[src/rtl/hazard_ctrl_param_pkg.sv]
// Shared types and helpers for the hazard/forwarding controller: tracking-entry
// layout, forward-select width and encodings.
package hazard_ctrl_param_pkg;

  // Tracked destination addresses are zero-extended to this width; AW must not exceed it.
  localparam int RD_MAX_W = 8;

  // fwd_sel value meaning "read the register file"; k > 0 selects in-flight stage k.
  localparam int FWD_RF = 0;

  typedef struct packed {
    logic                valid;
    logic [RD_MAX_W-1:0] rd;
    logic                wen;
    logic                is_load;
  } trk_entry_t;

  localparam trk_entry_t TRK_BUBBLE = '0;

  function automatic int sel_width(input int depth);
    return (depth < 1) ? 1 : $clog2(depth + 1);
  endfunction

endpackage

[src/rtl/hazard_ctrl_param_if.sv]
// ID-stage hazard bus: instruction operands in, forward selects and pipeline controls out.
interface hazard_ctrl_param_if #(
  parameter int NUM_SRC = 2,
  parameter int AW      = 5,
  parameter int SW      = 2
);
  logic                   id_valid;
  logic [NUM_SRC*AW-1:0]  id_rs;
  logic [NUM_SRC-1:0]     id_rs_used;
  logic [AW-1:0]          id_rd;
  logic                   id_wen;
  logic                   id_is_load;
  logic                   ex_branch_taken;
  logic [NUM_SRC*SW-1:0]  fwd_sel;
  logic                   stall;
  logic                   flush;
  logic [31:0]            stall_cnt;

  modport master (
    output id_valid, id_rs, id_rs_used, id_rd, id_wen, id_is_load, ex_branch_taken,
    input  fwd_sel, stall, flush, stall_cnt
  );

  modport slave (
    input  id_valid, id_rs, id_rs_used, id_rd, id_wen, id_is_load, ex_branch_taken,
    output fwd_sel, stall, flush, stall_cnt
  );
endinterface

[src/rtl/hazard_ctrl_param_src_match.sv]
// One source operand against the in-flight tracking entries: youngest producer
// wins, and a load too young to forward flags a load-use hazard.
module hazard_src_match
  import hazard_ctrl_param_pkg::*;
#(
  parameter int FWD_DEPTH = 3,
  parameter int LOAD_LAT  = 2,
  parameter int AW        = 5,
  parameter int SW        = 2
) (
  input  logic [AW-1:0] rs,
  input  logic          used,
  input  trk_entry_t    trk [1:FWD_DEPTH],
  output logic [SW-1:0] sel,
  output logic          load_hit
);

  logic [RD_MAX_W-1:0] rs_ext;
  logic [FWD_DEPTH:1]  hit;

  assign rs_ext = RD_MAX_W'(rs);

  generate
    for (genvar gi = 1; gi <= FWD_DEPTH; gi++) begin : g_hit
      assign hit[gi] = used && (rs != '0) && trk[gi].valid && trk[gi].wen &&
                       (trk[gi].rd == rs_ext);
    end
  endgenerate

  // Scan oldest to youngest so the youngest match is the one left standing.
  always_comb begin
    sel      = SW'(FWD_RF);
    load_hit = 1'b0;
    for (int k = FWD_DEPTH; k >= 1; k--) begin
      if (hit[k]) begin
        sel      = SW'(k);
        load_hit = trk[k].is_load && (k < LOAD_LAT);
      end
    end
  end

endmodule

[src/rtl/hazard_ctrl_param.sv]
// Pipeline hazard controller: tracks in-flight writers, drives per-source forward
// selects, load-use stalls, branch flushes and a saturating stall counter.
module hazard_ctrl_param
  import hazard_ctrl_param_pkg::*;
#(
  parameter int NUM_SRC   = 2,
  parameter int FWD_DEPTH = 3,
  parameter int LOAD_LAT  = 2,
  parameter int FLUSH_CYC = 2,
  parameter int AW        = 5
) (
  input  logic                 clk,
  input  logic                 reset,
  hazard_ctrl_param_if.slave   hz
);

  localparam int SW = sel_width(FWD_DEPTH);
  localparam int CW = (FLUSH_CYC < 2) ? 1 : $clog2(FLUSH_CYC + 1);
  // The taken-branch cycle itself is the first flush cycle, so the counter holds the remainder.
  localparam logic [CW-1:0] FLUSH_RELOAD = CW'(FLUSH_CYC - 1);

  trk_entry_t            trk_reg [1:FWD_DEPTH];
  logic [CW-1:0]         flush_cnt_reg;
  logic [31:0]           stall_cnt_reg;
  logic                  rst_d_reg;

  trk_entry_t            id_entry;
  logic                  out_gate;
  logic                  flush_int;
  logic                  stall_int;
  logic [NUM_SRC-1:0]    load_hit;
  logic [NUM_SRC*SW-1:0] sel_raw;

  assign id_entry.valid   = hz.id_valid;
  assign id_entry.rd      = RD_MAX_W'(hz.id_rd);
  assign id_entry.wen     = hz.id_wen;
  assign id_entry.is_load = hz.id_is_load;

  // Controls stay quiet while reset is held and for one cycle after it releases.
  assign out_gate  = reset | rst_d_reg;
  assign flush_int = !out_gate && (hz.ex_branch_taken || (flush_cnt_reg != '0));
  assign stall_int = !out_gate && !flush_int && hz.id_valid && (|load_hit);

  generate
    for (genvar gi = 0; gi < NUM_SRC; gi++) begin : g_src
      hazard_src_match #(
        .FWD_DEPTH (FWD_DEPTH),
        .LOAD_LAT  (LOAD_LAT),
        .AW        (AW),
        .SW        (SW)
      ) u_match (
        .rs       (hz.id_rs[gi*AW +: AW]),
        .used     (hz.id_rs_used[gi]),
        .trk      (trk_reg),
        .sel      (sel_raw[gi*SW +: SW]),
        .load_hit (load_hit[gi])
      );
    end
  endgenerate

  assign hz.fwd_sel   = out_gate ? '0 : sel_raw;
  assign hz.stall     = stall_int;
  assign hz.flush     = flush_int;
  assign hz.stall_cnt = stall_cnt_reg;

  always_ff @(posedge clk) begin
    if (reset) begin
      trk_reg[1] <= TRK_BUBBLE;
    end else begin
      trk_reg[1] <= (stall_int || flush_int) ? TRK_BUBBLE : id_entry;
    end
  end

  generate
    for (genvar gi = 2; gi <= FWD_DEPTH; gi++) begin : g_shift
      always_ff @(posedge clk) begin
        if (reset) begin
          trk_reg[gi] <= TRK_BUBBLE;
        end else begin
          trk_reg[gi] <= trk_reg[gi-1];
        end
      end
    end
  endgenerate

  always_ff @(posedge clk) begin
    if (reset) begin
      rst_d_reg     <= 1'b1;
      flush_cnt_reg <= '0;
      stall_cnt_reg <= '0;
    end else begin
      rst_d_reg <= 1'b0;
      if (hz.ex_branch_taken && !out_gate) begin
        flush_cnt_reg <= FLUSH_RELOAD;
      end else if (flush_cnt_reg != '0) begin
        flush_cnt_reg <= flush_cnt_reg - 1'b1;
      end
      if (stall_int && (stall_cnt_reg != 32'hFFFF_FFFF)) begin
        stall_cnt_reg <= stall_cnt_reg + 32'd1;
      end
    end
  end

endmodule

[src/flat_wrapper.sv]
// flat-port wrapper written by rule: the top's interface ports become plain ports
module hazard_ctrl_param_flat import hazard_ctrl_param_pkg::*;
#(
  parameter int NUM_SRC   = 2,
  parameter int FWD_DEPTH = 3,
  parameter int LOAD_LAT  = 2,
  parameter int FLUSH_CYC = 2,
  parameter int AW        = 5
)
  (clk, reset, hz_id_valid, hz_id_rs, hz_id_rs_used, hz_id_rd, hz_id_wen, hz_id_is_load, hz_ex_branch_taken, hz_fwd_sel, hz_stall, hz_flush, hz_stall_cnt);
  hazard_ctrl_param_if #(.NUM_SRC(NUM_SRC), .AW(AW), .SW(2)) hz_i ();
  input  logic clk;
  input  logic reset;
  input wire logic [$bits(hz_i.id_valid)-1:0] hz_id_valid;
  input wire logic [$bits(hz_i.id_rs)-1:0] hz_id_rs;
  input wire logic [$bits(hz_i.id_rs_used)-1:0] hz_id_rs_used;
  input wire logic [$bits(hz_i.id_rd)-1:0] hz_id_rd;
  input wire logic [$bits(hz_i.id_wen)-1:0] hz_id_wen;
  input wire logic [$bits(hz_i.id_is_load)-1:0] hz_id_is_load;
  input wire logic [$bits(hz_i.ex_branch_taken)-1:0] hz_ex_branch_taken;
  output wire logic [$bits(hz_i.fwd_sel)-1:0] hz_fwd_sel;
  output wire logic [$bits(hz_i.stall)-1:0] hz_stall;
  output wire logic [$bits(hz_i.flush)-1:0] hz_flush;
  output wire logic [$bits(hz_i.stall_cnt)-1:0] hz_stall_cnt;
  assign hz_i.id_valid = hz_id_valid;
  assign hz_i.id_rs = hz_id_rs;
  assign hz_i.id_rs_used = hz_id_rs_used;
  assign hz_i.id_rd = hz_id_rd;
  assign hz_i.id_wen = hz_id_wen;
  assign hz_i.id_is_load = hz_id_is_load;
  assign hz_i.ex_branch_taken = hz_ex_branch_taken;
  assign hz_fwd_sel = hz_i.fwd_sel;
  assign hz_stall = hz_i.stall;
  assign hz_flush = hz_i.flush;
  assign hz_stall_cnt = hz_i.stall_cnt;
  hazard_ctrl_param #(.NUM_SRC(NUM_SRC), .FWD_DEPTH(FWD_DEPTH), .LOAD_LAT(LOAD_LAT), .FLUSH_CYC(FLUSH_CYC), .AW(AW)) u_core (.clk(clk), .reset(reset), .hz(hz_i));
endmodule
[config.mk]
export PLATFORM = ihp-sg13g2
export DESIGN_NAME = hazard_ctrl_param_flat
export DESIGN_NICKNAME = d
export VERILOG_FILES = /design/src/rtl/hazard_ctrl_param_pkg.sv /design/src/rtl/hazard_ctrl_param_if.sv /design/src/rtl/hazard_ctrl_param_src_match.sv /design/src/rtl/hazard_ctrl_param.sv /design/src/flat_wrapper.sv
export SDC_FILE = /design/constraint.sdc
export NUM_CORES = 1
export LEC_CHECK = 0
export ABC_CLOCK_PERIOD_IN_PS = 1900
export BUFFER_PORTS_ARGS = -buffer_cell sg13g2_buf_1
export CORE_MARGIN = 22
export CORE_UTILIZATION = 35
export DETAILED_ROUTE_END_ITERATION = 10
export SLEW_MARGIN = 10
export SYNTH_ARGS = -nofsm -noshare
export SYNTH_HDL_FRONTEND = slang
export SYNTH_SLANG_ARGS = --single-unit
[constraint.sdc]
create_clock -name clk -period 1.9 [get_ports clk]
set_input_delay 0.19 -clock clk [delete_from_list [all_inputs] [get_ports clk]]
set_output_delay 0.19 -clock clk [all_outputs]
set_load 0.1 [all_outputs]
## Yosys cells after proc, flatten, opt, wreduce, memory -nomap -nowiden

Cells that the tools add are included.

| word-level totals | value |
|---|---|
| word-level logic and storage cells | 74 |
| input bits | 23 |
| output and inout port bits | 38 |
| bits in registers | 66 |

| cells by class | value |
|---|---|
| muxes and demuxes | 12 |
| eq/ne operators | 7 |
| add/subtract/negate cells | 2 |
| bitwise gates (word level) | 1 |
| reduce and logical (&&, ||, !) cells | 37 |

Operator list:

| kind | count |
|---|---|
| equality test 8 x 5 -> 1 bit | 6 |
| adder 32 x 1 -> 32 bit (second input constant) | 1 |
| != test 32 bit (second input constant) | 1 |
| logical AND 1 bit | 26 |
| 2-to-1 mux 2 bit | 6 |
| nonzero test 5 bit | 2 |
| OR reduction 2 bit | 3 |
| 2-to-1 mux 1 bit | 5 |
| 2-to-1 mux 4 bit | 1 |
| nonzero test 2 bit | 2 |
| logical NOT 1 bit | 2 |
| logical OR 1 bit | 2 |
| subtractor 2 x 1 -> 2 bit (second input constant) | 1 |
| OR 1 bit | 1 |

## Logic depth before layout (Yosys ltp)

Gate-level depths: netlist (run 1).

| depth | value |
|---|---|
| word-level depth | 10 |
| mapped depth | 8 |
| depth with buffers taken out | 6 |

## Cells and area by module

Synthesis (run 1) repeated with hierarchy kept, for this count alone.

| second synthesis, totals | value |
|---|---|
| cell total of the unflattened synthesis | 348 |
| area total of the unflattened synthesis | 5976.6 um^2 |

By module, submodules not included:

| module | sequential area each (um^2) | area an instance (um^2) | times used | cells each |
|---|---|---|---|---|
| hazard_ctrl_param | 2890.3 | 4978.7 | 1 | 270 |
| hazard_src_match at u_core.g_src[1].u_match | 0.0 | 502.6 | 1 | 39 |
| hazard_src_match at u_core.g_src[0].u_match | 0.0 | 495.3 | 1 | 39 |

## Worst setup path before layout (run 1)

Ideal clock, no wire load.

| timing path | value |
|---|---|
| kind | reg2out |
| start point | reg u_core.trk_reg[5] in the netlist's numbering |
| end point | out hz_fwd_sel[1] |
| required time | 1.710 ns |
| path buffers | 0 |
| path slack | 0.127 ns |
| arrival time | 1.583 ns |
| cell stages (with the launch flop) | 6 |
| cell sequence | dfrbpq_1 xnor2_1 nand4_1 nor4_1 nor2_1 nor3_1 |

| on the way | value |
|---|---|
| longest elaborated chain between the ends | 6 |

Ends and longest elaborated chain:

| item | RTL line | source |
|---|---|---|
| start, declared | hazard_ctrl_param.sv:22 | `trk_entry_t trk_reg [1:FWD_DEPTH];` |
| start signal, assigned by index | hazard_ctrl_param.sv:80 | `trk_reg[gi] <= trk_reg[gi-1];` |
| equality test 8 x 5 -> 1 bit | hazard_ctrl_param_src_match.sv:26 | `(trk[gi].rd == rs_ext);` |
| logical AND 1 bit | hazard_ctrl_param_src_match.sv:25 | `assign hit[gi] = used && (rs != '0) && trk[gi].valid && trk[gi].wen &&` |
| 2-to-1 mux 2 bit (3 in a row) | hazard_ctrl_param_src_match.sv:35 | `if (hit[k]) begin` |
| 2-to-1 mux 4 bit | hazard_ctrl_param.sv:61 | `assign hz.fwd_sel = out_gate ? '0 : sel_raw;` |
| end, declared | flat_wrapper.sv:21 | `output wire logic [$bits(hz_i.fwd_sel)-1:0] hz_fwd_sel;` |

No other way between the ends.

## Worst setup path after layout (run 1)

| timing path | value |
|---|---|
| start point | reg u_core.stall_cnt_reg[3], in the netlist u_core.hz.stall_cnt[3] |
| end point | reg u_core.stall_cnt_reg[12], in the netlist u_core.hz.stall_cnt[12] |

| on the way | value |
|---|---|
| longest elaborated chain between the ends | 2 |
| elaborated cells on any way between the ends | 3 |
| classes of those cells | add/sub (1); eq/ne (1); reduce/logical (1) |

Ends and longest elaborated chain:

| item | RTL line | source |
|---|---|---|
| start, declared | hazard_ctrl_param.sv:24 | `logic [31:0] stall_cnt_reg;` |
| start signal, assigned | hazard_ctrl_param.sv:99 | `stall_cnt_reg <= stall_cnt_reg + 32'd1;` |
| branches (longest 2 deep; another with adder 32 x 1 -> 32 bit) | -- |  |

Parallel ways; which one is timed is not known.
A chain may end at the register's enable or synchronous reset.

==> insert_results.sql, run 1 <==
INSERT INTO impl_metrics (metric_group, metric, value, unit) VALUES
('route', 'routed-via-count', '2567', ''),
('timing', 'final_critical_path_time_including_i_o_delays_and_setup', '1710', 'ps'),
('route', 'drc_errors', '0', ''),
('logic_synthesis', 'yosys_warning_total', '1', ''),
('logic_synthesis', 'seq_cells_post_synth', '57', ''),
('setup_path', 'critical_path.max_stage_delay', '250', 'ps'),
('setup_path', 'timing.reg2reg.setup_slack', '190', 'ps'),
('final_layout', 'layout-drive-gt1-share', '6.316', '%'),
('global_routing', 'use_metal4', '0', '%'),
('logic_synthesis', 'netlist_top_cells_area', 'sg13g2_dfrbpq_1 (50%), sg13g2_xnor2_1 (6.8%), sg13g2_nor2b_1 (3.9%), sg13g2_mux2_1 (3.2%), sg13g2_nor2_1 (3.0%)', ''),
('clock_network', 'cts_max_path_buffers', '2', ''),
('global_routing', 'grt_util_all_layers', '5.319', '%'),
('logic_synthesis', 'post_synth_most_frequent_cells', 'sg13g2_dfrbpq_1 (57), sg13g2_xnor2_1 (26), sg13g2_nor2b_1 (24)', ''),
('setup_path', 'cp.required', '2120', 'ps'),
('pwr', 'static-leakage-power', '574.1', 'nW'),
('timing', 'fanout_violations', '1', ''),
('timing', 'timing_worst_slew_pin_value', '440.1', 'ps'),
('setup_path', 'worst-r2r-cell-count', '8', ''),
('global_routing', 'vias_in_the_first_global_route', '2574', ''),
('setup_path', 'path_max_fanout', '8', ''),
('setup_path', 'critical_path.cell_chain', 'nand4_1 > or4_1 > nor3_2 > or4_1 > buf_1 > buf_1 > xnor2_1 > nor2_1', ''),
('logic_synthesis', 'yosysMostFrequentCell', 'sg13g2_dfrbpq_1', ''),
('floorplanning', 'total_die_area', '29020', 'sq um'),
('route', 'wl_per_cell', '23.21', 'um'),
('final_layout', 'final_cell_count_no_fill', '475', ''),
('timing', 'skew', '3.315', 'ps'),
('setup_path', 'setup_cp_type', 'flop to flop', ''),
('outcome', 'failed_checks', 'max-fanout violations', ''),
('logic_synthesis', 'ys_types', '32', ''),
('pwr', 'irDropWorstVdd', '0.005130', 'V'),
('worst_hold_path', 'hp-class', 'primary input to flop', ''),
('worst_hold_path', 'hold_end', 'u_core.trk_reg[32]$_SDFF_PP0_', ''),
('logic_synthesis', 'seq_area_frac_synth', '49.97', '%'),
('clock_network', 'cts-root-buf', 'sg13g2_buf_4', ''),
('clock_network', 'clock_sink_count', '57', ''),
('outcome', 'status', 'finished, violations left', ''),
('placement', 'finalWeightedCongestion', '0.5046', ''),
('timing', 'setup_tns', '0', 'ps'),
('setup_path', 'worstReg2RegStart', 'u_core.hz.stall_cnt[3]$_SDFFE_PP0P_', ''),
('clock_network', 'path_clk_slew', '30', 'ps'),
('setup_path', 'crit_path_start_kind', 'flop', ''),
('floorplanning', 'placeableCoreArea', '15750', 'sq um'),
('floorplanning', 'design.portCount', '61', ''),
('logic_synthesis', 'netlist.area_leader.share', '49.97', '%'),
('final_layout', 'largest_register_ffs', '32', ''),
('floorplanning', 'start_util', '35.49', '%'),
('setup_path', 'critical_path.endpoint_type', 'flop', ''),
('global_routing', 'metal2_track_utilization_from_global_routing', '14.08', '%'),
('floorplanning', 'floorplan.rows', '33', ''),
('timing', 'period_share', '90.03', '%'),
('worst_hold_path', 'hold-path-cell-count', '2', ''),
('final_layout', 'num_antenna_cells', '0', ''),
('global_routing', 'gr-max-usage-layer', 'Metal2', ''),
('logic_synthesis', 'netlist_area', '5588', 'sq um'),
('logic_synthesis', 'synth-simple-area-share', '28.47', '%'),
('global_routing', 'antenna_found_initial', '0', ''),
('logic_synthesis', 'post_synth_mux_area_share', '3.247', '%'),
('clock_network', 'post_cts_resize_count', '0', ''),
('route', 'drt_pass1_iterations', '4', ''),
('pwr', 'power.share.switching', '15.83', '%'),
('placement', 'place_hpwl', '8742', 'um'),
('timing', 'timing_max_transition_violations_final', '0', ''),
('timing', 'whs', '28.56', 'ps'),
('global_routing', 'grt_max_degree', '17', ''),
('logic_synthesis', 'yosys.area.top_type', 'sg13g2_dfrbpq_1', ''),
('pwr', 'total_switching_power', '0.0004401', 'W'),
('placement', 'portBuffers', '60', ''),
('timing', 'rsz0062_at_grt', 'no', ''),
('route', 'wl', '11020', 'um'),
('clock_network', 'numCtsBuffers', '17', ''),
('final_layout', 'area_delta_synth_final', '25.42', '%');
[layout make-up]
cell class,count,area [sq um],area share [%]
Clock buffer,17,391.9,5.592
Clock inverter,7,38.10,0.5436
Inverter,14,76.20,1.087
Multi-Input combinational cell,239,2598,37.07
Sequential cell,57,2792,39.84
Tie cell,57,413.7,5.902
Timing Repair Buffer,84,698.5,9.966
[metrics by stage]
stage	setup WS [ps]	instance area, sq um
finish	189.5	7009
floorplan	126.9	5995
detailed placement	140.8	6450
global placement	199.1	6450
CTS	47.98	6946
global route	10.91	7009
[logic make-up after synthesis]
group                     after synthesis
AOI/OAI and AO/OA                      32
muxes                                  10
and+or+nand+nor                       161
DFF                                    57
other                                   1
buffers and inverters                  26
xor gates and xnor gates               36
[cell usage in the layout, fill, tap and decap left out, drive strengths merged]
| cell | count |
|---|---|
| a21oi | 18 |
| a221oi | 2 |
| a22oi | 1 |
| and2 | 9 |
| and3 | 2 |
| and4 | 6 |
| buf | 94 |
| dfrbpq | 57 |
| dlygate4sd3 | 7 |
| inv | 21 |
| mux2 | 10 |
| nand2 | 20 |
| nand2b | 4 |
| nand3 | 12 |
| nand3b | 2 |
| nand4 | 12 |
| nor2 | 24 |
| nor2b | 24 |
| nor3 | 13 |
| nor4 | 14 |
| o21ai | 11 |
| or2 | 4 |
| or3 | 11 |
| or4 | 4 |
| tiehi | 57 |
| xnor2 | 26 |
| xor2 | 10 |
[worst max path at each step]
stage / end / slack [ps] / cells after the start
after detailed placement: u_core.hz.stall_cnt[15]$_SDFFE_PP0P_ / 140 / 9
after floorplan: hz_fwd_sel[1] / 130 / 5
final: u_core.hz.stall_cnt[12]$_SDFFE_PP0P_ / 190 / 8
after global routing: u_core.hz.stall_cnt[15]$_SDFFE_PP0P_ / 10 / 8
after CTS: hz_stall / 50 / 6
after global placement: u_core.hz.stall_cnt[15]$_SDFFE_PP0P_ / 200 / 9
[worst max-delay path: cells and delay by family, from the launching register on]
kind	cells	cell delay [ps]
and+or+nand+nor	5	940
buffers and inverters	2	310
DFF	1	250
xor gates and xnor gates	1	90
[power by group through the flow]
stage | logic [W] | registers [W] | clock network [W]
2_1_floorplan | 0.0000706 | 0.00167 | 0
3_3_place_gp | 0.000101 | 0.00167 | 0
3_5_place_dp | 0.000103 | 0.00167 | 0
4_1_cts | 0.000109 | 0.00166 | 0.00103
5_1_grt | 0.000127 | 0.00166 | 0.00108
6_report | 0.000114 | 0.00166 | 0.00101
[timing repair]
item | 4_1_cts | 5_1_grt
hold endpoints to repair | 4 | 3
hold buffers | 4 | 3
setup endpoints to repair | 0 | 2
setup buffers | 0 | 2
[per-layer routing]
metal / up-vias / wire length [um]
Metal1: 1412 / -
Metal2: 1128 / 6251
Metal3: 27 / 4607
Metal4: 0 / 165
Metal5: - / 0
No activity file was read; power rests on OpenSTA's default activity.
==> run 2, diff against run 1 <==
--- a/config.mk
+++ b/config.mk
@@ -7,6 +7,7 @@
 export LEC_CHECK = 0
 export ABC_CLOCK_PERIOD_IN_PS = 1900
 export BUFFER_PORTS_ARGS = -buffer_cell sg13g2_buf_1
+export CORE_ASPECT_RATIO = 1.2
 export CORE_MARGIN = 22
 export CORE_UTILIZATION = 35
 export DETAILED_ROUTE_END_ITERATION = 10
==> insert_results.sql, run 2 (synthesis gave the netlist of run 1 again) <==
INSERT INTO impl_metrics (metric_group, metric, value, unit) VALUES
('timing', 'final_critical_path_time_including_i_o_delays_and_setup', '1760', 'ps'),
('setup_path', 'cpLargestDelayFamily', 'simple AND/OR/NAND/NOR gates', ''),
('timing', 'timing_hold_violations_final', '0', ''),
('pwr', 'p_int', '0.002334', 'W'),
('setup_path', 'cp.required', '1710', 'ps'),
('placement', 'post_dp_cell_area', '6457', 'sq um'),
('timing', 'rsz0062_at_grt', 'no', ''),
('final_layout', 'layout-drive-gt1-share', '6.383', '%'),
('floorplanning', 'die-width', '159.4', 'um'),
('route', 'routed-via-count', '2534', ''),
('route', 'wl_per_cell', '22.85', 'um'),
('global_routing', 'grt_util_all_layers', '5.330', '%'),
('pwr', 'static-leakage-power', '571.2', 'nW'),
('final_layout', 'layout.core_utilization', '44.25', '%'),
('global_routing', 'grt_max_degree', '17', ''),
('final_layout', 'num_antenna_cells', '0', ''),
('timing', 'setup_tns', '0', 'ps'),
('pwr', 'power_density', '398.0', 'nW/um^2'),
('floorplanning', 'dieHeight', '182.4', 'um'),
('placement', 'place_hpwl', '8676', 'um'),
('pwr', 'total_switching_power', '0.0004265', 'W'),
('timing', 'fmax', '568.1', 'MHz'),
('floorplanning', 'total_die_area', '29070', 'sq um'),
('clock_network', 'cts-root-buf', 'sg13g2_buf_4', ''),
('floorplanning', 'design.portCount', '61', ''),
('setup_path', 'critPathArrivalTime', '1570', 'ps'),
('final_layout', 'final_design_area_no_fill', '6936', 'sq um'),
('final_layout', 'largest_register_ffs', '32', ''),
('route', 'metal4WireLength', '52', 'um'),
('final_layout', 'area_delta_synth_final', '24.12', '%'),
('setup_path', 'setup_cp_type', 'flop to output pin', ''),
('route', 'drc_errors', '0', ''),
('clock_network', 'clock_tree.htree_level_count', '4', ''),
('clock_network', 'numCtsBuffers', '17', ''),
('pwr', 'irDropWorstVdd', '0.005291', 'V'),
('final_layout', 'final_cell_count_no_fill', '470', ''),
('placement', 'finalWeightedCongestion', '0.5476', ''),
('clock_network', 'clk-insertion-delay-late', '330', 'ps'),
('route', 'drt_pass1_iterations', '4', ''),
('final_layout', 'most_common_cell_after_layout_fill_and_taps_aside', 'sg13g2_buf_1', ''),
('timing', 'final-setup-viol-count', '0', ''),
('route', 'drt-metal2-wl', '5937', 'um'),
('setup_path', 'critical_path.endpoint_type', 'output pin', ''),
('floorplanning', 'floorplan.rows', '36', ''),
('placement', 'portBuffers', '60', ''),
('timing', 'max-slew-margin-rel', '82.55', '%'),
('clock_network', 'cts_post_setup_buffers_inserted', '0', ''),
('run', 'max_cap_violations', '0', ''),
('pwr', 'p_clk_share', '36.0', '%'),
('clock_network', 'tritoncts_clock_tree', 'built', ''),
('setup_path', 'crit_path_start_kind', 'flop', ''),
('route', 'antenna_violating_nets_post_route', '0', ''),
('timing', 'timing_worst_slew_pin_value', '437.7', 'ps'),
('timing', 'fanout_violations', '1', ''),
('setup_path', 'critPathBufInv', '1', ''),
('outcome', 'failed_checks', 'max-fanout violations', ''),
('timing', 'skew', '3.919', 'ps'),
('placement', 'dpl.cell_count', '443', ''),
('setup_path', 'critical_path.max_stage_delay', '270', 'ps'),
('final_layout', 'final_stage_net_count', '488', ''),
('pwr', 'design_power_total', '0.002761', 'W'),
('setup_path', 'path_max_fanout', '7', ''),
('worst_hold_path', 'hp-class', 'primary input to flop', ''),
('pwr', 'share_seq_of_total_power', '60.0', '%'),
('route', 'route.detailed.vias_per_inst', '5.391', ''),
('timing', 'period_share', '92.65', '%'),
('setup_path', 'critical_path.cell_chain', 'xor2_1 > nor4_1 > a22oi_1 > nor2_2 > buf_8', ''),
('route', 'top_layer_used', 'Metal4', ''),
('clock_network', 'cts_max_path_buffers', '2', ''),
('setup_path', 'crit_path_top_delay_cell', 'sg13g2_a22oi_1', ''),
('outcome', 'status', 'finished, violations left', ''),
('clock_network', 'clock_sink_count', '57', ''),
('pwr', 'pwr-share-comb', '4.0', '%'),
('floorplanning', 'start_util', '35.65', '%'),
('global_routing', 'grt_pass1_wl', '17430', 'um'),
('clock_network', 'path_clk_slew', '30', 'ps'),
('global_routing', 'vias_in_the_first_global_route', '2676', ''),
('route', 'initial_drc_count', '117', ''),
('pwr', 'power.share.switching', '15.45', '%'),
('floorplanning', 'floorplan.tapcells', '0', ''),
('floorplanning', 'placeableCoreArea', '15680', 'sq um'),
('global_routing', 'antenna_found_initial', '0', ''),
('timing', 'timing_max_transition_violations_final', '0', ''),
('route', 'wl', '10740', 'um'),
('global_routing', 'grt.overflow.total', '0', ''),
('final_layout', 'layout.cells.most_common_list', 'sg13g2_buf_1 (70), sg13g2_dfrbpq_1 (57), sg13g2_tiehi (57)', ''),
('route', 'detailroute.wirelength.metal3', '4749', 'um');
-- run 2: changes by cell type in the layout (fill, tap and decap cells not counted) --
cell / before / now
sg13g2_buf_1: 71 / 70
sg13g2_dlygate4sd3_1: 7 / 3
-- run 2: cell type report --
class                   count  area (sq um)
clock buffers              17         391.9
inverters                  14         76.20
clock inverters             7         38.10
tie cells                  57         413.7
flip-flops and latches     57          2792
repair buffers             79         626.0
multi-input cells         239          2598
fillers                   969          8740
-- run 2: repair_timing --
item / CTS / global route
hold buffers: 3 / 0
hold endpoints to repair: 3 / 0
gates resized for setup: 0 / 0
-- run 2: per-stage QoR --
stage	hold WS [ps]	setup WS, ps
detailed placement	281.1	107.0
CTS	21.46	142.4
floorplan	222.2	126.9
global placement	278.7	158.9
global route	15.45	36.68
finish	24.03	139.7
-- run 2: metal layers --
| layer | global-route usage (%) | vias up |
|---|---|---|
| Metal4 | 0 | 0 |
| Metal5 | 0 | - |
| Metal2 | 13.51 | 1110 |
| Metal3 | 8.430 | 16 |
| Metal1 | - | 1408 |
-- run 2: worst register-to-register path, stage delays in order, from the launching register on --
cell,delay [ps]
sg13g2_dfrbpq_1,210
sg13g2_xor2_1,120
sg13g2_nor4_1,240
sg13g2_a22oi_1,270
sg13g2_or4_1,340
sg13g2_buf_1,170
sg13g2_or3_1,150
sg13g2_a21oi_1,70
-- run 2: final timing paths --
| path | depth (start not counted) | startpoint | slack (ps) | end |
|---|---|---|---|---|
| max | 5 | u_core.trk_reg[28]$_SDFF_PP0_ | 140 | hz_stall |
| max reg2reg | 7 | u_core.trk_reg[28]$_SDFF_PP0_ | 200 | u_core.hz.stall_cnt[15]$_SDFFE_PP0P_ |
| min reg2reg | 1 | u_core.trk_reg[12]$_SDFF_PP0_ | 290 | u_core.trk_reg[1]$_SDFF_PP0_ |
| min | 2 | hz_id_rd[2] | 20 | u_core.trk_reg[26]$_SDFF_PP0_ |
-- run 2: power by group through the flow --
stage,logic [W],clock network (W),registers [W]
global placement,0.000103,0,0.00167
detailed placement,0.000105,0,0.00167
finish,0.000110,0.000994,0.00166
CTS,0.000109,0.00102,0.00166
floorplan,0.0000706,0,0.00167
global route,0.000124,0.00107,0.00166
==> run 3, diff against run 2 <==
--- a/config.mk
+++ b/config.mk
@@ -14,4 +14,5 @@
 export SLEW_MARGIN = 10
 export SYNTH_ARGS = -nofsm -noshare
 export SYNTH_HDL_FRONTEND = slang
+export SYNTH_HIERARCHICAL = 1
 export SYNTH_SLANG_ARGS = --single-unit
==> insert_results.sql, run 3 <==
INSERT INTO impl_metrics (metric_group, metric, value, unit) VALUES
('outcome', 'status', 'finished, violations left', ''),
('outcome', 'failed_checks', 'max-fanout violations', ''),
('route', 'wl', '11960', 'um'),
('final_layout', 'final_cell_count_no_fill', '528', ''),
('global_routing', 'grt_pass1_wl', '18840', 'um'),
('clock_network', 'path_clk_slew', '30', 'ps'),
('setup_path', 'path_max_fanout', '4', ''),
('timing', 'setup_tns', '0', 'ps'),
('timing', 'timing_hold_violations_final', '0', ''),
('pwr', 'static-leakage-power', '572.8', 'nW'),
('final_layout', 'num_antenna_cells', '0', ''),
('setup_path', 'critPathArrivalTime', '2000', 'ps'),
('setup_path', 'crit_path_start_kind', 'flop', ''),
('logic_synthesis', 'synth_area_per_cell', '17.04', 'sq um'),
('placement', 'dpl.cell_count', '502', ''),
('setup_path', 'worst-r2r-cell-count', '10', ''),
('clock_network', 'cts-root-buf', 'sg13g2_buf_8', ''),
('timing', 'max-slew-margin-rel', '82.16', '%'),
('timing', 'fanout_violations', '1', ''),
('clock_network', 'clock_tree.htree_level_count', '4', ''),
('logic_synthesis', 'netlist_area', '5861', 'sq um'),
('final_layout', 'area_delta_synth_final', '34.27', '%'),
('worst_hold_path', 'hp-class', 'primary input to flop', ''),
('clock_network', 'numCtsBuffers', '17', ''),
('route', 'routed-via-count', '2775', ''),
('setup_path', 'critical_path.endpoint_type', 'flop', ''),
('route', 'route.detailed.vias_per_inst', '5.256', ''),
('timing', 'timing_max_transition_violations_final', '0', ''),
('timing', 'final_critical_path_time_including_i_o_delays_and_setup', '1821', 'ps'),
('clock_network', 'clock_sink_count', '57', ''),
('setup_path', 'critPathBufInv', '1', ''),
('setup_path', 'critical_path.cell_chain', 'xor2_1 > nor3_2 > and4_1 > and2_1 > o21ai_1 > or3_1 > buf_4 > or4_1 > nor4_1 > mux2_1', ''),
('pwr', 'irDropWorstVdd', '0.008003', 'V'),
('worst_hold_path', 'hold_end', 'u_core/trk_reg[28]$_SDFF_PP0_', ''),
('floorplanning', 'start_util', '35.63', '%'),
('clock_network', 'clk-insertion-delay-late', '290', 'ps'),
('final_layout', 'layout-drive-gt1-share', '9.091', '%'),
('final_layout', 'layout.core_utilization', '47.84', '%'),
('final_layout', 'most_common_cell_after_layout_fill_and_taps_aside', 'sg13g2_buf_1', ''),
('route', 'drc_errors', '0', ''),
('logic_synthesis', 'synth_cells', '344', ''),
('timing', 'final-setup-viol-count', '0', ''),
('logic_synthesis', 'yosys_warning_total', '6', ''),
('final_layout', 'final_stage_net_count', '546', ''),
('route', 'initial_drc_count', '107', ''),
('setup_path', 'crit_path_top_delay_cell', 'sg13g2_or4_1', ''),
('setup_path', 'cp.required', '2080', 'ps'),
('floorplanning', 'dieHeight', '185.8', 'um'),
('setup_path', 'critical_path.max_stage_delay', '270', 'ps'),
('floorplanning', 'placeableCoreArea', '16450', 'sq um'),
('global_routing', 'grt_max_degree', '17', ''),
('timing', 'skew', '10.23', 'ps'),
('setup_path', 'regToRegEndpoint', 'u_core/hz.stall_cnt[17]$_SDFFE_PP0P_', ''),
('floorplanning', 'floorplan.tapcells', '0', ''),
('placement', 'portBuffers', '60', ''),
('route', 'drt_pass1_iterations', '5', ''),
('timing', 'period_share', '95.86', '%'),
('global_routing', 'grt_util_all_layers', '5.610', '%'),
('worst_hold_path', 'hold_crit_start', 'hz_id_rd[4]', ''),
('timing', 'rsz0062_at_grt', 'no', ''),
('floorplanning', 'design.portCount', '61', ''),
('setup_path', 'worstReg2RegStart', 'u_core/trk_reg[26]$_SDFF_PP0_', ''),
('route', 'wl_per_cell', '22.66', 'um'),
('floorplanning', 'die-width', '162.1', 'um'),
('worst_hold_path', 'hold-path-cell-count', '2', ''),
('floorplanning', 'floorplan.rows', '37', ''),
('global_routing', 'vias_in_the_first_global_route', '2897', ''),
('run', 'max_cap_violations', '0', ''),
('pwr', 'power_density', '446.7', 'nW/um^2'),
('final_layout', 'largest_register_ffs', '32', ''),
('clock_network', 'cts_max_path_buffers', '2', ''),
('placement', 'place_hpwl', '9481', 'um'),
('global_routing', 'antenna_found_initial', '0', ''),
('clock_network', 'tritoncts_clock_tree', 'built', ''),
('timing', 'fmax', '549.0', 'MHz'),
('setup_path', 'cpLargestDelayFamily', 'simple AND/OR/NAND/NOR gates', ''),
('setup_path', 'timing.reg2reg.setup_slack', '80', 'ps'),
('timing', 'timing_worst_slew_pin_value', '447.4', 'ps'),
('global_routing', 'grt.overflow.total', '0', ''),
('final_layout', 'layout.cells.most_common_list', 'sg13g2_buf_1 (89), sg13g2_tiehi (57), sg13g2_dfrbpq_1 (55)', ''),
('placement', 'finalWeightedCongestion', '0.5354', ''),
('setup_path', 'setup_cp_type', 'flop to flop', ''),
('route', 'antenna_violating_nets_post_route', '0', ''),
('floorplanning', 'total_die_area', '30110', 'sq um');
## run 3: final cells by class
cell class	count	area [sq um]
repair buffers	98	758.4
tie cells	75	544.3
fillers	989	8578
multi-input cells	261	2907
inverters	13	76.20
clock buffers	17	749.3
clock inverters	7	38.10
flip-flops and latches	57	2796
## run 3: how the worst max path moves through the flow
stage / startpoint / end / slack [ps] / cells after the start
6_report: u_core/trk_reg[26]$_SDFF_PP0_ / u_core/hz.stall_cnt[17]$_SDFFE_PP0P_ / 80 / 10
5_1_grt: u_core/trk_reg[32]$_SDFF_PP0_ / u_core/hz.stall_cnt[17]$_SDFFE_PP0P_ / 8 / 10
4_1_cts: u_core/trk_reg[27]$_SDFF_PP0_ / hz_stall / 20 / 10
3_5_place_dp: hz_id_rs[3] / u_core/hz.stall_cnt[29]$_SDFFE_PP0P_ / -20 / 10
3_3_place_gp: hz_id_rs[3] / u_core/hz.stall_cnt[17]$_SDFFE_PP0P_ / -4 / 11
2_1_floorplan: u_core/hz.stall_cnt[8]$_SDFFE_PP0P_ / u_core/hz.stall_cnt[27]$_SDFFE_PP0P_ / 130 / 6
## run 3: repair_timing
item,in CTS,in global routing
hold buffers,0,0
setup endpoints to repair,0,10
setup buffers,0,2
gates resized for setup,0,5
hold endpoints to repair,0,0
## run 3: where the power goes
part	total [W]	switching [W]	internal (W)
Clock	0.00173	0.000458	0.00127
Sequential	0.00166	0.0000114	0.00165
Combinational	0.000129	0.0000772	0.0000521
## run 3: metal layers
| layer | global-route usage, % | up-vias | share of wire (%) | wire length (um) |
|---|---|---|---|---|
| Metal3 | 8.099 | 64 | 40 | 4806 |
| Metal4 | 0.1075 | 4 | 2.1 | 249 |
| Metal2 | 15.15 | 1170 | 58 | 6892 |
| Metal1 | - | 1537 | - | - |
| Metal5 | 0 | - | 0.12 | 14 |
## run 3: worst reg2reg max path, stage delays in order (launching register included)
cell and delay (ps):
sg13g2_dfrbpq_2 200, sg13g2_xor2_1 130, sg13g2_nor3_2 110, sg13g2_and4_1 180, sg13g2_and2_1 90, sg13g2_o21ai_1 90
sg13g2_or3_1 190, sg13g2_buf_4 100, sg13g2_or4_1 270, sg13g2_nor4_1 160, sg13g2_mux2_1 200
## run 3: per-stage QoR
step | hold WS (ps) | worst slack (ps) | total power (W) | cell area, sq um
after floorplan | 222.2 | 126.4 | 0.001752 | 6392
after global placement | 277.0 | -4.330 | 0.001793 | 7040
after detailed placement | 283.1 | -16.23 | 0.001797 | 7040
after CTS | 28.98 | 23.93 | 0.003541 | 7827
after global routing | 26.73 | 7.589 | 0.003611 | 7869
final | 43.92 | 78.58 | 0.003515 | 7869
